===== config.mk =====
export PLATFORM = asap7
export DESIGN_NAME = exec_unit_flat
export DESIGN_NICKNAME = d
export VERILOG_FILES = /design/src/rtl/exec_pkg.sv /design/src/rtl/exec_if.sv /design/src/rtl/shift_add_mul.sv /design/src/rtl/exec_unit.sv /design/src/flat_wrapper.sv
export SDC_FILE = /design/constraint.sdc
export NUM_CORES = 1
export LEC_CHECK = 0
export ABC_AREA = 1
export BUFFER_PORTS_ARGS = -buffer_cell BUFx2_ASAP7_75t_R
export CORE_UTILIZATION = 45
export CORNER = BC
export CTS_CLUSTER_DIAMETER = 5
export DETAILED_ROUTE_END_ITERATION = 8
export PLACE_DENSITY = 0.75
export SLEW_MARGIN = 20
export SYNTH_ARGS = -nofsm -noshare
export SYNTH_HDL_FRONTEND = slang
export SYNTH_SLANG_ARGS = --single-unit

===== constraint.sdc =====
# times in ps, capacitances in fF
create_clock -name clk -period 275 [get_ports clk]
set_clock_uncertainty 15 [all_clocks]
set_input_delay 68.75 -clock clk [delete_from_list [all_inputs] [get_ports clk]]
set_output_delay 68.75 -clock clk [all_outputs]
set_load 5 [all_outputs]

===== src/rtl/exec_pkg.sv =====
// Shared definitions for the execute/write-back stage.
//   - opcode encodings (4'hB..4'hF are undefined and raise ILLEGAL)
//   - controller state encoding
//   - bit positions inside the {Z,N,C,V} flag word
package exec_pkg;

  localparam logic [3:0] OP_MOV = 4'h0;
  localparam logic [3:0] OP_ADD = 4'h1;
  localparam logic [3:0] OP_SUB = 4'h2;
  localparam logic [3:0] OP_AND = 4'h3;
  localparam logic [3:0] OP_OR  = 4'h4;
  localparam logic [3:0] OP_XOR = 4'h5;
  localparam logic [3:0] OP_NOT = 4'h6;
  localparam logic [3:0] OP_SHL = 4'h7;
  localparam logic [3:0] OP_SHR = 4'h8;
  localparam logic [3:0] OP_MUL = 4'h9;
  localparam logic [3:0] OP_CMP = 4'hA;

  typedef enum logic [1:0] {
    ST_IDLE = 2'd0,
    ST_EXEC = 2'd1,
    ST_MUL  = 2'd2,
    ST_WB   = 2'd3
  } state_e;

  localparam int FLAG_Z = 3;
  localparam int FLAG_N = 2;
  localparam int FLAG_C = 1;
  localparam int FLAG_V = 0;

  // Defined opcodes occupy a contiguous range starting at zero.
  function automatic logic is_legal(input logic [3:0] op);
    return op <= OP_CMP;
  endfunction

endpackage


===== src/rtl/exec_if.sv =====
// Operand/result bundle between the controller and exec_unit.
//   master (controller): drives start, opcode, src, dest
//   slave  (exec_unit) : drives result, wr, busy, done, flags, illegal
// result/wr are the write-back pair feeding register_file DATA_IN/WR.
interface exec_if #(
  parameter int WIDTH = 16
);
  logic             start;
  logic [3:0]       opcode;
  logic [WIDTH-1:0] src;
  logic [WIDTH-1:0] dest;
  logic [WIDTH-1:0] result;
  logic             wr;
  logic             busy;
  logic             done;
  logic [3:0]       flags;
  logic             illegal;

  modport master (
    output start, opcode, src, dest,
    input  result, wr, busy, done, flags, illegal
  );

  modport slave (
    input  start, opcode, src, dest,
    output result, wr, busy, done, flags, illegal
  );
endinterface


===== src/rtl/shift_add_mul.sv =====
// Iterative shift-add multiplier, one partial product per clock.
//   clk, rst_n    : clock, asynchronous active-low reset
//   start         : one-cycle load pulse; clears the accumulator and
//                   loads multiplier/multiplicand, runs WIDTH steps
//   multiplier    : shifted right, bit0 selects the add
//   multiplicand  : shifted left into a 2*WIDTH-bit register
//   done          : high during the final step's cycle
//   product       : accumulator value after the current step; equals
//                   the full 2*WIDTH-bit product while done is high, so
//                   the caller can register it on the same edge
module shift_add_mul #(
  parameter int WIDTH = 16
) (
  input  logic               clk,
  input  logic               rst_n,
  input  logic               start,
  input  logic [WIDTH-1:0]   multiplier,
  input  logic [WIDTH-1:0]   multiplicand,
  output logic               done,
  output logic [2*WIDTH-1:0] product
);

  localparam int CNT_W = $clog2(WIDTH + 1);

  logic [2*WIDTH-1:0] acc;
  logic [2*WIDTH-1:0] mcand;
  logic [WIDTH-1:0]   mplier;
  logic [CNT_W-1:0]   count;
  logic               running;

  assign product = mplier[0] ? acc + mcand : acc;
  assign done    = running && (count == CNT_W'(1));

  // NOTE: sequential state uses non-blocking assignments so every register
  // samples pre-edge values; blocking here would chain the shifts in one cycle.
  always_ff @(posedge clk or negedge rst_n) begin
    if (!rst_n) begin
      acc     <= '0;
      mcand   <= '0;
      mplier  <= '0;
      count   <= '0;
      running <= 1'b0;
    end else if (start) begin
      acc     <= '0;
      mcand   <= {{WIDTH{1'b0}}, multiplicand};
      mplier  <= multiplier;
      count   <= CNT_W'(WIDTH);
      running <= 1'b1;
    end else if (running) begin
      acc    <= product;
      mcand  <= mcand << 1;
      mplier <= mplier >> 1;
      count  <= count - CNT_W'(1);
      if (count == CNT_W'(1)) running <= 1'b0;
    end
  end

endmodule


===== src/rtl/exec_unit.sv =====
// Multi-cycle execute/write-back stage.
//   clk, rst_n : clock, asynchronous active-low reset
//   bus        : exec_if slave port
//     start/opcode/src/dest : request, sampled only in IDLE
//     result/wr             : write-back to register_file DATA_IN/WR
//     busy                  : high outside IDLE
//     done/illegal          : one-cycle pulses in WB
//     flags                 : registered {Z,N,C,V}
// ALU ops take IDLE->EXEC->WB; MUL takes IDLE->EXEC->MUL(xWIDTH)->WB.
module exec_unit
  import exec_pkg::*;
#(
  parameter int WIDTH = 16
) (
  input logic  clk,
  input logic  rst_n,
  exec_if.slave bus
);

  state_e           state;
  logic [3:0]       op_q;
  logic [WIDTH-1:0] src_q;
  logic [WIDTH-1:0] dest_q;
  logic [WIDTH-1:0] result_q;
  logic [3:0]       flags_q;
  logic             wr_q;
  logic             done_q;
  logic             illegal_q;
  logic             busy_q;

  logic [WIDTH-1:0]   alu_res;
  logic               alu_c;
  logic               alu_v;
  logic [3:0]         alu_flags;
  logic               mul_start;
  logic               mul_done;
  logic [2*WIDTH-1:0] mul_product;
  logic [3:0]         mul_flags;

  assign bus.result  = result_q;
  assign bus.flags   = flags_q;
  assign bus.wr      = wr_q;
  assign bus.done    = done_q;
  assign bus.illegal = illegal_q;
  assign bus.busy    = busy_q;

  // NOTE: every always_comb output gets a default before the case so that
  // undefined opcodes cannot leave a path that infers a latch.
  always_comb begin
    alu_res = '0;
    alu_c   = 1'b0;
    alu_v   = 1'b0;
    case (op_q)
      OP_MOV: alu_res = src_q;
      OP_ADD: begin
        {alu_c, alu_res} = {1'b0, dest_q} + {1'b0, src_q};
        alu_v = (dest_q[WIDTH-1] == src_q[WIDTH-1]) &&
                (alu_res[WIDTH-1] != dest_q[WIDTH-1]);
      end
      OP_SUB, OP_CMP: begin
        // Bit WIDTH of the widened difference is the borrow.
        {alu_c, alu_res} = {1'b0, dest_q} - {1'b0, src_q};
        alu_v = (dest_q[WIDTH-1] != src_q[WIDTH-1]) &&
                (alu_res[WIDTH-1] != dest_q[WIDTH-1]);
      end
      OP_AND: alu_res = dest_q & src_q;
      OP_OR:  alu_res = dest_q | src_q;
      OP_XOR: alu_res = dest_q ^ src_q;
      OP_NOT: alu_res = ~dest_q;
      OP_SHL: begin
        alu_res = {dest_q[WIDTH-2:0], 1'b0};
        alu_c   = dest_q[WIDTH-1];
      end
      OP_SHR: begin
        alu_res = {1'b0, dest_q[WIDTH-1:1]};
        alu_c   = dest_q[0];
      end
      default: ;
    endcase
  end

  always_comb begin
    alu_flags         = '0;
    alu_flags[FLAG_Z] = (alu_res == '0);
    alu_flags[FLAG_N] = alu_res[WIDTH-1];
    alu_flags[FLAG_C] = alu_c;
    alu_flags[FLAG_V] = alu_v;
  end

  always_comb begin
    mul_flags         = '0;
    mul_flags[FLAG_Z] = (mul_product[WIDTH-1:0] == '0);
    mul_flags[FLAG_N] = mul_product[WIDTH-1];
    mul_flags[FLAG_C] = |mul_product[2*WIDTH-1:WIDTH];
  end

  // Multiplier from SRC, multiplicand from DEST, loaded during EXEC.
  assign mul_start = (state == ST_EXEC) && (op_q == OP_MUL);

  shift_add_mul #(.WIDTH(WIDTH)) u_mul (
    .clk          (clk),
    .rst_n        (rst_n),
    .start        (mul_start),
    .multiplier   (src_q),
    .multiplicand (dest_q),
    .done         (mul_done),
    .product      (mul_product)
  );

  // NOTE: only control and datapath registers live here, so all of them take
  // the async reset; an aborted operation can never reach WB and strobe WR.
  always_ff @(posedge clk or negedge rst_n) begin
    if (!rst_n) begin
      state     <= ST_IDLE;
      op_q      <= '0;
      src_q     <= '0;
      dest_q    <= '0;
      result_q  <= '0;
      flags_q   <= '0;
      wr_q      <= 1'b0;
      done_q    <= 1'b0;
      illegal_q <= 1'b0;
      busy_q    <= 1'b0;
    end else begin
      // Strobes are single-cycle: cleared unless re-asserted on WB entry.
      wr_q      <= 1'b0;
      done_q    <= 1'b0;
      illegal_q <= 1'b0;
      case (state)
        ST_IDLE: begin
          if (bus.start) begin
            op_q   <= bus.opcode;
            src_q  <= bus.src;
            dest_q <= bus.dest;
            busy_q <= 1'b1;
            state  <= ST_EXEC;
          end
        end
        ST_EXEC: begin
          if (op_q == OP_MUL) begin
            state <= ST_MUL;
          end else begin
            state  <= ST_WB;
            done_q <= 1'b1;
            if (!is_legal(op_q)) begin
              illegal_q <= 1'b1;
            end else begin
              flags_q <= alu_flags;
              if (op_q != OP_CMP) begin
                result_q <= alu_res;
                wr_q     <= 1'b1;
              end
            end
          end
        end
        ST_MUL: begin
          if (mul_done) begin
            state    <= ST_WB;
            done_q   <= 1'b1;
            wr_q     <= 1'b1;
            result_q <= mul_product[WIDTH-1:0];
            flags_q  <= mul_flags;
          end
        end
        ST_WB: begin
          busy_q <= 1'b0;
          state  <= ST_IDLE;
        end
        default: state <= ST_IDLE;
      endcase
    end
  end

endmodule


===== src/flat_wrapper.sv =====
// flat-port wrapper written by rule: the top's interface ports become plain ports
module exec_unit_flat import exec_pkg::*;
#(
  parameter int WIDTH = 16
)
  (clk, rst_n, bus_start, bus_opcode, bus_src, bus_dest, bus_result, bus_wr, bus_busy, bus_done, bus_flags, bus_illegal);
  exec_if #(.WIDTH(WIDTH)) bus_i ();
  input logic clk;
  input logic rst_n;
  input wire logic [$bits(bus_i.start)-1:0] bus_start;
  input wire logic [$bits(bus_i.opcode)-1:0] bus_opcode;
  input wire logic [$bits(bus_i.src)-1:0] bus_src;
  input wire logic [$bits(bus_i.dest)-1:0] bus_dest;
  output wire logic [$bits(bus_i.result)-1:0] bus_result;
  output wire logic [$bits(bus_i.wr)-1:0] bus_wr;
  output wire logic [$bits(bus_i.busy)-1:0] bus_busy;
  output wire logic [$bits(bus_i.done)-1:0] bus_done;
  output wire logic [$bits(bus_i.flags)-1:0] bus_flags;
  output wire logic [$bits(bus_i.illegal)-1:0] bus_illegal;
  assign bus_i.start = bus_start;
  assign bus_i.opcode = bus_opcode;
  assign bus_i.src = bus_src;
  assign bus_i.dest = bus_dest;
  assign bus_result = bus_i.result;
  assign bus_wr = bus_i.wr;
  assign bus_busy = bus_i.busy;
  assign bus_done = bus_i.done;
  assign bus_flags = bus_i.flags;
  assign bus_illegal = bus_i.illegal;
  exec_unit #(.WIDTH(WIDTH)) u_core (.clk(clk), .rst_n(rst_n), .bus(bus_i));
endmodule

==> results.md, run 1 <==
Yosys:
- Sorting the synthesized cells by how often they occur yields NOR2x1_ASAP7_75t_R (240), INVx1_ASAP7_75t_R (211), NAND2x1_ASAP7_75t_R (166).
- The proportion of register bits with asynchronous set or reset after synthesis is 100%.
- In this run the biggest area consumer among cell types represents 26.9% of the synthesized area.
- Sorting the synthesized cells by area gives the leading types as DFFASRHQNx1_ASAP7_75t_R (27%), NOR2x1_ASAP7_75t_R (10%), NAND2x1_ASAP7_75t_R (7.0%).
- The yosys synthesis warning count is 1.
- The post-synthesis cell type with the largest combined area is DFFASRHQNx1_ASAP7_75t_R.
- The cell area after synthesis is 208 µm².
- The most instantiated flip-flop cell in the synthesis netlist is DFFASRHQNx1_ASAP7_75t_R.
- The sequential fraction of the synthesis area is 26.9%.
- The number of standard cells after synthesis is 1690.
- The count of state elements after synthesis is 148.
- The count of different cell masters after synthesis is 42.
- Each instance of the synthesized netlist takes up on average 0.123 µm².
- The leading cell type by number of instances after synthesis is NOR2x1_ASAP7_75t_R.

Clocking:
- The tree is rooted in a BUFx8_ASAP7_75t_R.
- TritonCTS built the clock tree.
- The depth of the CTS H-tree is 4.
- The clock sink count is 148.
- The number of buffers on the longest clock path is 2.
- Buffers inserted during clock tree synthesis total 17.
- Clock-pin slew was measured on the worst setup and hold paths at 11 ps.
- The insertion delay of the later-clocked pin in the worst-skew pair is 65 ps.

Timing:
- The final critical path takes up 107% of the cycle.
- The timing-limited maximum frequency is 3.38 GHz.
- For the pin with the worst max-slew slack, the measured transition is 83.0 ps.
- Once routing completed, OpenROAD measured the worst setup slack at -20.6 ps.
- Setup repair after global routing could not meet its margin everywhere.
- The max-slew violation count was 0.
- The routed design could run at a clock period as short as 296 ps.
- The total negative setup slack is -103 ps.
- The count of endpoints failing hold in the final timing report is 0.
- Setup violations remaining at the end of the flow were counted as 12.
- The relative max-transition margin is 74.1%.

Run status:
- The final reports fail on negative setup slack.
- The run finished, with violations left.

Place:
- During placement, the flow inserted port buffers numbering 62.
- The pre-CTS worst setup slack is -10.6 ps.
- The post-DP HPWL is 4.20 mm.
- At the end of routability-driven placement, the weighted congestion stood at 0.607.

Critical path:
- STA classifies the critical path endpoint as a flop.
- The highest net fanout along the worst path is 4.
- The data required time of the critical path is 304 ps.
- STA classifies the critical path startpoint as a flop.
- Data on the critical path arrives at its endpoint at 325 ps.
- The critical path class is flop to flop.

Detailed routing:
- Wires add up to 5.29 mm.
- The first detailed-routing pass took 4 iterations.
- The average vias per placed instance is 7.10.
- The detail route stage leaves a number of antenna-violating nets equal to 0.
- The initial detailed-routing violation count is 307.
- The DRC violation count after routing is 0.
- The routed layout has 17200 vias.
- After detailed routing, the average wire length per cell comes to 2.19 µm.

Run:
- The tool flagged a number of max-cap violations equal to 0.

GRT:
- The largest net degree at the start of global routing is 32.
- The first global-routing pass estimated 8.11 mm of wire.
- Global routing finished with a remaining overflow of 0.
- The via count of the first global-routing pass is 15600.
- The all-layer global routing usage is 11.5%.

Die:
- The area enclosed by the die boundary is 553 µm².
- The die is 23.5 µm tall.
- In this run the core area contains 79 standard-cell rows.
- The floorplan step set the die width to 23.5 µm.
- During I/O placement, the number of pins put on the boundary was 63.
- The floorplan step defined a core boundary enclosing 458 µm².
- For this configuration, the core starts out at a cell density of 45.5%.

Finish:
- Relative to the synthesized area, the layout overhead comes to 26.1%.
- The antenna diode count is 0.
- For this run, the share of the core covered by cells in the final layout is 57.3%.
- At the end of the flow, the number of nets in the layout was 2287.
- The share of post-route cells with drive strength above 1 is 36.3%.

Power and ir drop:
- The worst-case IR drop observed on VDD is 15.2 mV.
- The power per unit of standard cell area is 34700 mW/mm².
- The analysis attributes to cell leakage a power of 167 nW.

Worst hold path:
- The class of the tightest hold or removal check is input port to flop.
[per-stage QoR]
stage               total power [W]  hold slack [ps]  area [µm²]  std cells
floorplan                   0.00624             21.9         215       1837
global placement            0.00759             23.2         243       2271
detailed placement          0.00766             23.3         243       2271
CTS                         0.00883             2.12         257       2368
global route                0.00940             2.48         263       2416
finish                      0.00913             6.18         263       2416
[state kept, by name, summed over array words and instances (netlist names)]
| name | count |
|---|---|
| u_core.u_mul.acc | 32 |
| u_core.u_mul.mcand | 32 |
| u_core.bus.result | 16 |
| u_core.dest_q | 16 |
| u_core.src_q | 16 |
| u_core.u_mul.mplier | 16 |
| u_core.u_mul.count | 5 |
| u_core.bus.flags | 4 |
| u_core.op_q | 4 |
| u_core.state | 2 |
| u_core.bus.busy | 1 |
| u_core.bus.done | 1 |
| u_core.bus.illegal | 1 |
| u_core.bus.wr | 1 |
| u_core.u_mul.running | 1 |
[worst max-delay path: stages (launching register included)]
cell and delay (ps):
DFFASRHQNx1_ASAP7_75t_R 44, NOR2x1_ASAP7_75t_R 16, FAx1_ASAP7_75t_R 24, INVx1_ASAP7_75t_R 15, NAND2x1_ASAP7_75t_R 16, OAI21x1_ASAP7_75t_R 18
NAND3x1_ASAP7_75t_R 19, AND2x2_ASAP7_75t_R 20, XOR2x2_ASAP7_75t_R 25, NAND2x1_ASAP7_75t_R 6, OA21x2_ASAP7_75t_R 16, AO21x1_ASAP7_75t_R 18
AO21x1_ASAP7_75t_R 18, OAI21x1_ASAP7_75t_R 6
[where the power goes]
part	total (W)	internal, W	switching (W)
logic	0.00671	0.00303	0.00368
clock network	0.00105	0.000620	0.000429
registers	0.00137	0.00110	0.000271
total	0.00913	0.00474	0.00438
[final timing paths]
kind | start | to | slack (ps) | depth (start not counted)
min | bus_src[0] | u_core.src_q[0] | 6 | 2
max | u_core.u_mul.mcand[0] | u_core.bus.result[12] | -21 | 13
max in group asynchronous | rst_n | u_core.u_mul.mplier[13] | 159 | 3
max reg2reg | u_core.u_mul.mcand[0] | u_core.bus.result[12] | -21 | 13
min in group asynchronous | rst_n | u_core.u_mul.acc[28] | 11 | 2
min reg2reg | u_core.bus.result[14] | u_core.bus.result[14] | 24 | 1
[logic make-up (layout without fill, tap and decap cells)]
kind of cell    after synthesis  after routing  synth area share, %
compound gates              530            530                 29.0
xor+xnor                     89             89                 6.86
fa+ha+maj                     8              8                0.609
buf+inv                     336            757                 9.61
flops                       148            148                 26.9
other cells                   1            148               0.0210
simple gates                578            578                 26.9
[layout by cell type (no fill, tap or decap), types with 54 or more instances in the layout]
master                   count
OAI21x1_ASAP7_75t_R        123
NAND2x1_ASAP7_75t_R        158
DFFASRHQNx1_ASAP7_75t_R    148
BUFx3_ASAP7_75t_R          352
AO21x1_ASAP7_75t_R         123
INVx1_ASAP7_75t_R          207
BUFx2_ASAP7_75t_R           96
TIEHIx1_ASAP7_75t_R        148
XOR2x2_ASAP7_75t_R          54
AOI21x1_ASAP7_75t_R        110
NOR2x1_ASAP7_75t_R         229
[layout make-up]
type | count | area, µm²
Sequential cell | 148 | 56.1
Timing Repair Buffer | 481 | 42.6
Multi-Input combinational cell | 1205 | 134
Fill cell | 2162 | 196
Clock buffer | 18 | 5.54
Timing Repair inverter | 1 | 0.0729
Tap cell | 158 | 4.61
Inverter | 243 | 11.3
Clock inverter | 14 | 2.25
Tie cell | 148 | 6.47
[per-layer routing]
layer  wire (µm)  GRT usage, %  part of all wire (%)  up-vias
M5           116          2.38                   2.2        4
M4           652          2.88                    12      124
M1             -             -                     -     6487
M6             5             0                 0.095        0
M7             0             0                     0        -
M2          1800          26.4                    34     9345
M3          2720          24.2                    51     1200
[repair_timing]
item / in CTS / in global routing
pin swaps: 27 / 54
hold endpoints to repair: 45 / 0
setup buffers: 30 / 48
endpoints found under the setup margin: 14 / 20
hold buffers: 35 / 0
resized for setup: 11 / 27
gates cloned: 0 / 1
(Power assumes the default switching activity.)
==> run 2, diff against run 1 <==
--- a/config.mk
+++ b/config.mk
@@ -11,7 +11,7 @@
 export CORNER = BC
 export CTS_CLUSTER_DIAMETER = 5
 export DETAILED_ROUTE_END_ITERATION = 8
-export PLACE_DENSITY = 0.75
+export PLACE_DENSITY = 0.72
 export SLEW_MARGIN = 20
 export SYNTH_ARGS = -nofsm -noshare
 export SYNTH_HDL_FRONTEND = slang
==> constraint.sdc (replaced) <==
# times in ps, capacitances in fF
create_clock -name clk -period 328 [get_ports clk]
set_clock_uncertainty 15 [all_clocks]
set_input_delay 82 -clock clk [delete_from_list [all_inputs] [get_ports clk]]
set_output_delay 82 -clock clk [all_outputs]
set_load 5 [all_outputs]
==> run 2 against run 1 <==
The flow now finishes without violations. Flip-flop and latch count is the same. Total power shrank 28%. Register-to-register slack gained 30 ps. Largest power group unchanged. Die area is the same. Wire length shrank 11%. Highest routed layer is now M5. Non-clock buffer count shrank 353. Clock power shrank 20%.
==> results.md, run 2 (synthesis gave the netlist of run 1 again) <==
Detailed routing:
- The DRC violation count after routing is 0 (unchanged).
- The detailed-routing wirelength on M2 is 1.82 mm (was 1.80 mm).
- The sum of M4 wire segment lengths after detailed routing is 453 µm (was 652 µm).
- The vias after detailed routing is 15400 (was 17200).
- The residual antenna-violating net count after detailed routing was 0 (unchanged).
- The initial detailed-routing violation count was 311 (was 307).
- The average vias per placed instance is 7.49 (was 7.10).
- The length of the first detailed-routing pass in iterations is 4 (unchanged).
- The wire length per cell is 2.29 µm (was 2.19 µm).
- The wire length on M3 came to 2.33 mm (was 2.72 mm).
- The post-detailed-routing wire length is 4.71 mm (was 5.29 mm).

Timing:
- The count of final setup violators is 0 (was 12).
- The share of the clock period used by the worst path was 97.3% (was 107%).
- The minimum clock period after layout is 319 ps (was 296 ps).
- The relative max-transition margin came to 64.2% (was 74.1%).
- The slew at the pin closest to its max-slew limit is 115 ps (was 83.0 ps).
- Setup repair after global routing missed its margin: false (was true).
- The count of endpoints failing hold in the final timing report was 0 (unchanged).
- The max-slew violation count was 0 (unchanged).
- The total negative setup slack is 0 ps (was -103 ps).
- The worst path setup slack after routing is 8.98 ps (was -20.6 ps).
- The timing-limited maximum frequency was 3.13 GHz (was 3.38 GHz).

Critical path:
- The maximum cell stage delay along the critical path is 63 ps (was 44 ps).
- The reg-to-reg critical path endpoint is u_core.bus.flags[3] (was u_core.bus.result[12]).
- The data arrival time of the worst path is 346 ps (was 325 ps).
- The capturing element type of the critical path was a flop (unchanged).
- The startpoint of the lowest-slack register-to-register path was u_core.op_q[0] (was u_core.u_mul.mcand[0]).
- The critical path class is flop to flop (unchanged).
- The launch point of the worst path is u_core.op_q[0] (was u_core.u_mul.mcand[0]).
- The element type at the critical path start is a flop (unchanged).
- The most numerous cell type found on the critical path is NAND2x1_ASAP7_75t_R.
- The data required time of the critical path was 355 ps (was 304 ps).
- The cell type group with the largest total delay on the critical path is simple AND/OR/NAND/NOR gates (unchanged).
- The length in cells of the worst reg-to-reg path is 12 (was 13).
- The buffer and inverter count on the worst path came to 1 (unchanged).
- The minimum setup slack among reg-to-reg paths is 9 ps (was -21 ps).
- The highest net fanout along the worst path is 11 (was 4).
- Chain of cells forming the critical path: NOR2x1 -> NAND2x1 -> INVx2 -> NAND2x1 -> AND4x1 -> AND3x1 -> OAI21x1 -> AOI21x1 -> NAND3x1 -> NOR2x1 -> NAND2x1 -> AOI21x1 (was NOR2x1 -> FAx1 -> INVx1 -> NAND2x1 -> OAI21x1 -> NAND3x1 -> AND2x2 -> XOR2x2 -> NAND2x1 -> OA21x2 -> AO21x1 -> AO21x1 -> OAI21x1).
- The standard cell with the maximum stage delay on the critical path was DFFASRHQNx1_ASAP7_75t_R (unchanged).

Clocking:
- The clock sink count is 148 (unchanged).
- The TritonCTS buffer count was 17 (unchanged).
- The insertion delay of the later-clocked pin in the worst-skew pair came to 66 ps (was 65 ps).
- The count of hold-fix buffers inserted at cts is 0 (was 35).
- The depth of the CTS H-tree came to 4 (unchanged).
- The clock-pin slew reported for the worst setup and hold paths after clock tree synthesis is 11 ps (about the same).
- The number of buffers on the longest clock path came to 2 (unchanged).
- The clock tree from TritonCTS is done (unchanged).
- The root buffer cell was BUFx8_ASAP7_75t_R (unchanged).
- The number of gates given a new drive strength after cts came to 0 (was 11).

Place:
- The number of buffers inserted by port buffering was 62 (unchanged).
- The routability congestion estimate came to 0.612 (was 0.607).
- The post-DP HPWL is 3.89 mm (was 4.20 mm).
- The pre-CTS worst setup slack is 14.2 ps (was -10.6 ps).

GRT:
- The all-layer global routing usage is 10.3% (was 11.5%).
- The via count of the first global-routing pass is 13900 (was 15600).
- The global route total overflow is 0 (unchanged).
- The global-route wire length before repair is 7.32 mm (was 8.11 mm).
- The largest net degree at the start of global routing is 57 (was 32).

Die:
- The total I/O pin count came to 63 (unchanged).
- The die span in x came to 23.5 µm (unchanged).
- The area enclosed by the die boundary was 553 µm² (unchanged).
- The floorplan row count is 79 (unchanged).
- The placeable core area is 458 µm² (unchanged).
- The die height came to 23.5 µm (unchanged).
- The initial standard-cell utilization of the core is 45.5% (unchanged).

Finish:
- Commonest non-fill, non-tap cells in the layout: NOR2x1_ASAP7_75t_R (240), INVx1_ASAP7_75t_R (210), NAND2x1_ASAP7_75t_R (166), DFFASRHQNx1_ASAP7_75t_R (148), TIEHIx1_ASAP7_75t_R (148) (was BUFx3_ASAP7_75t_R (352), NOR2x1_ASAP7_75t_R (229), INVx1_ASAP7_75t_R (207), NAND2x1_ASAP7_75t_R (158)).
- The antenna diode count is 0 (unchanged).
- The area added between synthesis and finish is 9.39% (was 26.1%).
- The share of post-route cells with drive strength above 1 is 23.0% (was 36.3%).
- The layout filler cell count is 2293 (was 2162).
- The net total in the final layout is 1933 (was 2287).
- The most common cell after layout, fill and taps aside is NOR2x1_ASAP7_75t_R (was BUFx3_ASAP7_75t_R).
- Registers with the most flip-flops: u_core.u_mul.acc x32, u_core.u_mul.mcand x32 (unchanged).

Power and ir drop:
- The standby leakage power was 127 nW (was 167 nW).
- The maximum ir drop on the vdd rail came to 9.72 mV (was 15.2 mV).
- The power per unit of standard cell area was 29000 mW/mm² (was 34700 mW/mm²).

Worst hold path:
- The class of the tightest hold or removal check was input port to asynchronous set/reset pin (was input port to flop).

Run status:
- Run status: finished, final reports clean (was finished, violations left).

Run:
- The max-cap check violation count is 0 (unchanged).
==> run 2: cell count changes in the layout (fill, tap and decap cells not counted), moves of 8 or more <==
| cell | change |
|---|---|
| BUFx2_ASAP7_75t_R | -34 |
| BUFx3_ASAP7_75t_R | -292 |
| BUFx6f_ASAP7_75t_R | -26 |
| NAND2x1_ASAP7_75t_R | +8 |
| NAND2x2_ASAP7_75t_R | -8 |
| NOR2x1_ASAP7_75t_R | +11 |
| NOR2x2_ASAP7_75t_R | -11 |
==> run 2: layout make-up <==
class | instances | area (µm²) | share of cell area (%)
tie | 148 | 6.47 | 2.84
multi-input combinational | 1205 | 132 | 58.0
tap | 158 | 4.61 | 2.02
sequential | 148 | 56.1 | 24.6
clock inverter | 10 | 0.904 | 0.396
inverter | 243 | 11.2 | 4.91
timing repair buffer | 128 | 10.7 | 4.70
clock buffer | 20 | 5.73 | 2.51
==> run 2: per-layer routing <==
layer / global-route usage, % / part of all wire, % / vias up
M3: 20.8 / 50 / 904
M1: - / - / 5777
M6: 0 / 0 / 0
M2: 25.0 / 39 / 8665
M7: 0 / 0 / -
M4: 2.37 / 9.6 / 92
M5: 1.93 / 2.3 / 0
==> run 2: worst max-delay path by stage <==
stage	end	slack, ps	cells past startpoint
floorplan	u_core.bus.result[12]	30	13
global placement	u_core.bus.result[12]	19	13
detailed placement	u_core.bus.result[12]	14	13
CTS	u_core.bus.result[12]	10	13
global route	u_core.bus.flags[3]	0.3	12
finish	u_core.bus.flags[3]	9	12
==> run 2: report_power, final <==
group / internal, W / switching, W
registers: 0.000922 / 0.000330
logic: 0.00179 / 0.00272
clock network: 0.000517 / 0.000324
total: 0.00323 / 0.00338
==> run 2: metrics by stage <==
step	power (W)	instances	hold WS (ps)	util, %	instance area (µm²)
global route	0.00684	2060	5.97	49.7	228
CTS	0.00658	2054	5.41	49.6	227
finish	0.00661	2060	5.88	49.7	228
detailed placement	0.00573	2024	23.6	48.2	221
floorplan	0.00523	1837	21.9	-	215
global placement	0.00569	2024	23.4	48.2	221
==> run 2: timing repair <==
| action | in CTS | in global routing |
|---|---|---|
| endpoints found under the hold margin | 0 | 0 |
| setup buffers | 0 | 6 |
| setup endpoints to repair | 0 | 3 |
==> run 3, diff against run 2 <==
--- a/config.mk
+++ b/config.mk
@@ -11,7 +11,6 @@
 export CORNER = BC
 export CTS_CLUSTER_DIAMETER = 5
 export DETAILED_ROUTE_END_ITERATION = 8
-export PLACE_DENSITY = 0.72
 export SLEW_MARGIN = 20
 export SYNTH_ARGS = -nofsm -noshare
 export SYNTH_HDL_FRONTEND = slang
==> run 3 against run 2 <==
Global-route usage rose by 0.81 points. Hold slack improved by 2.0 ps. Register-to-register slack improved by 2 ps. Critical path depth rose by 2. Sequential power barely moved. First-iteration DRC count fell by 3.5%. Count of clock-buffer cells in the layout rose by 1. Worst setup slack improved by 2.0 ps. Critical path type unchanged. Largest cell class unchanged. Highest routed layer unchanged.
==> results.md, run 3 (synthesis gave the netlist of run 1 again) <==
Critical path:
- The buffer and inverter count on the worst path is 3 (was 1).
- The minimum setup slack among reg-to-reg paths is 11 ps (was 9 ps).
- The standard cell with the maximum stage delay on the critical path was DFFASRHQNx1_ASAP7_75t_R (unchanged).
- The data arrival time of the worst path is 345 ps (was 346 ps).
- The capturing element type of the critical path is a flop (unchanged).
- The cell type group with the largest total delay on the critical path is simple AND/OR/NAND/NOR gates (unchanged).
- The highest net fanout along the worst path is 11 (unchanged).
- The maximum cell stage delay along the critical path is 49 ps (was 63 ps).
- Chain of cells forming the critical path: BUFx3 -> INVx2 -> NOR2x2 -> NAND2x1 -> INVx2 -> NAND2x1 -> AND4x1 -> AND3x1 -> OAI21x1 -> AOI21x1 -> NAND3x1 -> NOR2x1 -> NAND2x1 -> AOI21x1 (was NOR2x1 -> NAND2x1 -> INVx2 -> NAND2x1 -> AND4x1 -> AND3x1 -> OAI21x1 -> AOI21x1 -> NAND3x1 -> NOR2x1 -> NAND2x1 -> AOI21x1).
- The critical path class was flop to flop (unchanged).
- The element type at the critical path start is a flop (unchanged).
- The data required time of the critical path is 356 ps (was 355 ps).
- The cell repeated most along the worst path is NAND2x1_ASAP7_75t_R (unchanged).

Die:
- The floorplan row count is 79 (unchanged).
- The total I/O pin count was 63 (unchanged).
- The area enclosed by the die boundary is 553 µm² (unchanged).
- The initial standard-cell utilization of the core is 45.5% (unchanged).
- The die span in x came to 23.5 µm (unchanged).
- The die height came to 23.5 µm (unchanged).
- The placeable core area came to 458 µm² (unchanged).

Timing:
- The count of endpoints failing hold in the final timing report is 0 (unchanged).
- The share of the clock period used by the worst path was 96.7% (was 97.3%).
- The timing-limited maximum frequency is 3.15 GHz (was 3.13 GHz).
- The total negative setup slack is 0 ps (unchanged).
- Setup repair after global routing missed its margin: false (unchanged).
- The minimum clock period after layout is 317 ps (was 319 ps).
- The slew at the pin closest to its max-slew limit is 188 ps (was 115 ps).
- The relative max-transition margin was 41.4% (was 64.2%).
- The count of final setup violators is 0 (unchanged).
- The worst hold margin is 7.88 ps (was 5.88 ps).
- The max-slew violation count was 0 (unchanged).

GRT:
- The all-layer global routing usage is 11.1% (was 10.3%).
- The via count of the first global-routing pass came to 14000 (was 13900).
- The largest net degree at the start of global routing is 66 (was 57).
- The global route total overflow came to 0 (unchanged).
- The global-route wire length before repair is 7.70 mm (was 7.32 mm).

Detailed routing:
- The DRC violation count after routing came to 0 (unchanged).
- The vias after detailed routing is 15400 (about the same).
- The residual antenna-violating net count after detailed routing is 0 (unchanged).
- The average vias per placed instance came to 7.43 (was 7.49).
- The wire length per cell came to 2.42 µm (was 2.29 µm).
- The length of the first detailed-routing pass in iterations was 5 (was 4).
- The initial detailed-routing violation count was 300 (was 311).
- The post-detailed-routing wire length came to 5.00 mm (was 4.71 mm).

Finish:
- Commonest non-fill, non-tap cells in the layout: NOR2x1_ASAP7_75t_R (240), INVx1_ASAP7_75t_R (210), NAND2x1_ASAP7_75t_R (166), DFFASRHQNx1_ASAP7_75t_R (148), TIEHIx1_ASAP7_75t_R (148) (unchanged).
- The antenna diode count is 0 (unchanged).
- The share of post-route cells with drive strength above 1 was 23.4% (was 23.0%).
- The net total in the final layout is 1942 (was 1933).
- The area added between synthesis and finish is 10.0% (was 9.39%).
- The most common cell after layout, fill and taps aside is NOR2x1_ASAP7_75t_R (unchanged).
- Registers with the most flip-flops: u_core.u_mul.acc x32, u_core.u_mul.mcand x32 (unchanged).

Run status:
- Run status: finished, final reports clean (unchanged).

Power and ir drop:
- The power per unit of standard cell area is 29100 mW/mm² (was 29000 mW/mm²).
- The standby leakage power is 128 nW (was 127 nW).
- The maximum ir drop on the vdd rail is 9.41 mV (was 9.72 mV).

Clocking:
- The root buffer cell is BUFx8_ASAP7_75t_R (unchanged).
- The insertion delay of the later-clocked pin in the worst-skew pair is 72 ps (was 66 ps).
- The clock sink count is 148 (unchanged).
- The clock-pin slew reported for the worst setup and hold paths after clock tree synthesis came to 11 ps (about the same).
- The TritonCTS buffer count was 17 (unchanged).
- The number of buffers on the longest clock path came to 2 (unchanged).
- The depth of the CTS H-tree is 4 (unchanged).
- The clock tree from TritonCTS is done (unchanged).

Place:
- The routability congestion estimate is 0.613 (was 0.612).
- The number of buffers inserted by port buffering was 62 (unchanged).
- The post-DP HPWL is 4.11 mm (was 3.89 mm).

Worst hold path:
- The class of the tightest hold or removal check is input port to flop (was input port to asynchronous set/reset pin).

Run:
- The max-cap check violation count came to 0 (unchanged).
-- run 3: worst paths after layout --
check,start,to,depth (start not counted)
min reg2reg,u_core.bus.result[2],u_core.bus.result[2],1
max reg2reg,u_core.op_q[3],u_core.bus.flags[3],14
max,u_core.op_q[3],u_core.bus.flags[3],14
min in group asynchronous,rst_n,u_core.src_q[2],2
max in group asynchronous,rst_n,u_core.u_mul.acc[8],3
min,bus_dest[13],u_core.dest_q[13],2
-- run 3: repair_timing --
item / 4_1_cts / 5_1_grt
resized for setup: 0 / 0
setup buffers: 0 / 3
hold buffers: 1 / 0
endpoints found under the setup margin: 0 / 3
hold endpoints to repair: 2 / 0
-- run 3: final cells by class --
cell class                 instances  area (µm²)
fill                            2536         229
multi-input combinational       1205         132
sequential                       148        56.1
timing repair buffer             137        11.5
inverter                         243        11.2
tie                              148        6.47
clock buffer                      21        5.76
tap                              158        4.61
clock inverter                    10        1.31
-- run 3: per-layer routing --
metal  part of all wire, %  wire length (µm)  vias up  GRT usage [%]
M7                       0                 0        -              0
M1                       -                 -     5796              -
M6                       0                 0        0              0
M3                      50              2510      754           22.6
M5                     2.8               140        0           2.70
M2                      40              1990     8731           26.5
M4                     7.2               359       99           2.37
-- run 3: through the flow --
step	cell area (µm²)	total power, W	utilization [%]	instances	setup WS, ps
floorplan	215	0.00523	-	1837	30.3
detailed placement	222	0.00579	48.4	2035	14.7
finish	229	0.00666	50.0	2070	11.0
global route	229	0.00690	50.0	2070	1.54
global placement	222	0.00577	48.4	2035	19.1
CTS	229	0.00665	50.0	2067	13.1
-- run 3: power breakdown --
part | total, W | internal, W | switching (W)
combinational | 0.00456 | 0.00181 | 0.00275
clock | 0.000858 | 0.000523 | 0.000335
sequential | 0.00124 | 0.000922 | 0.000323
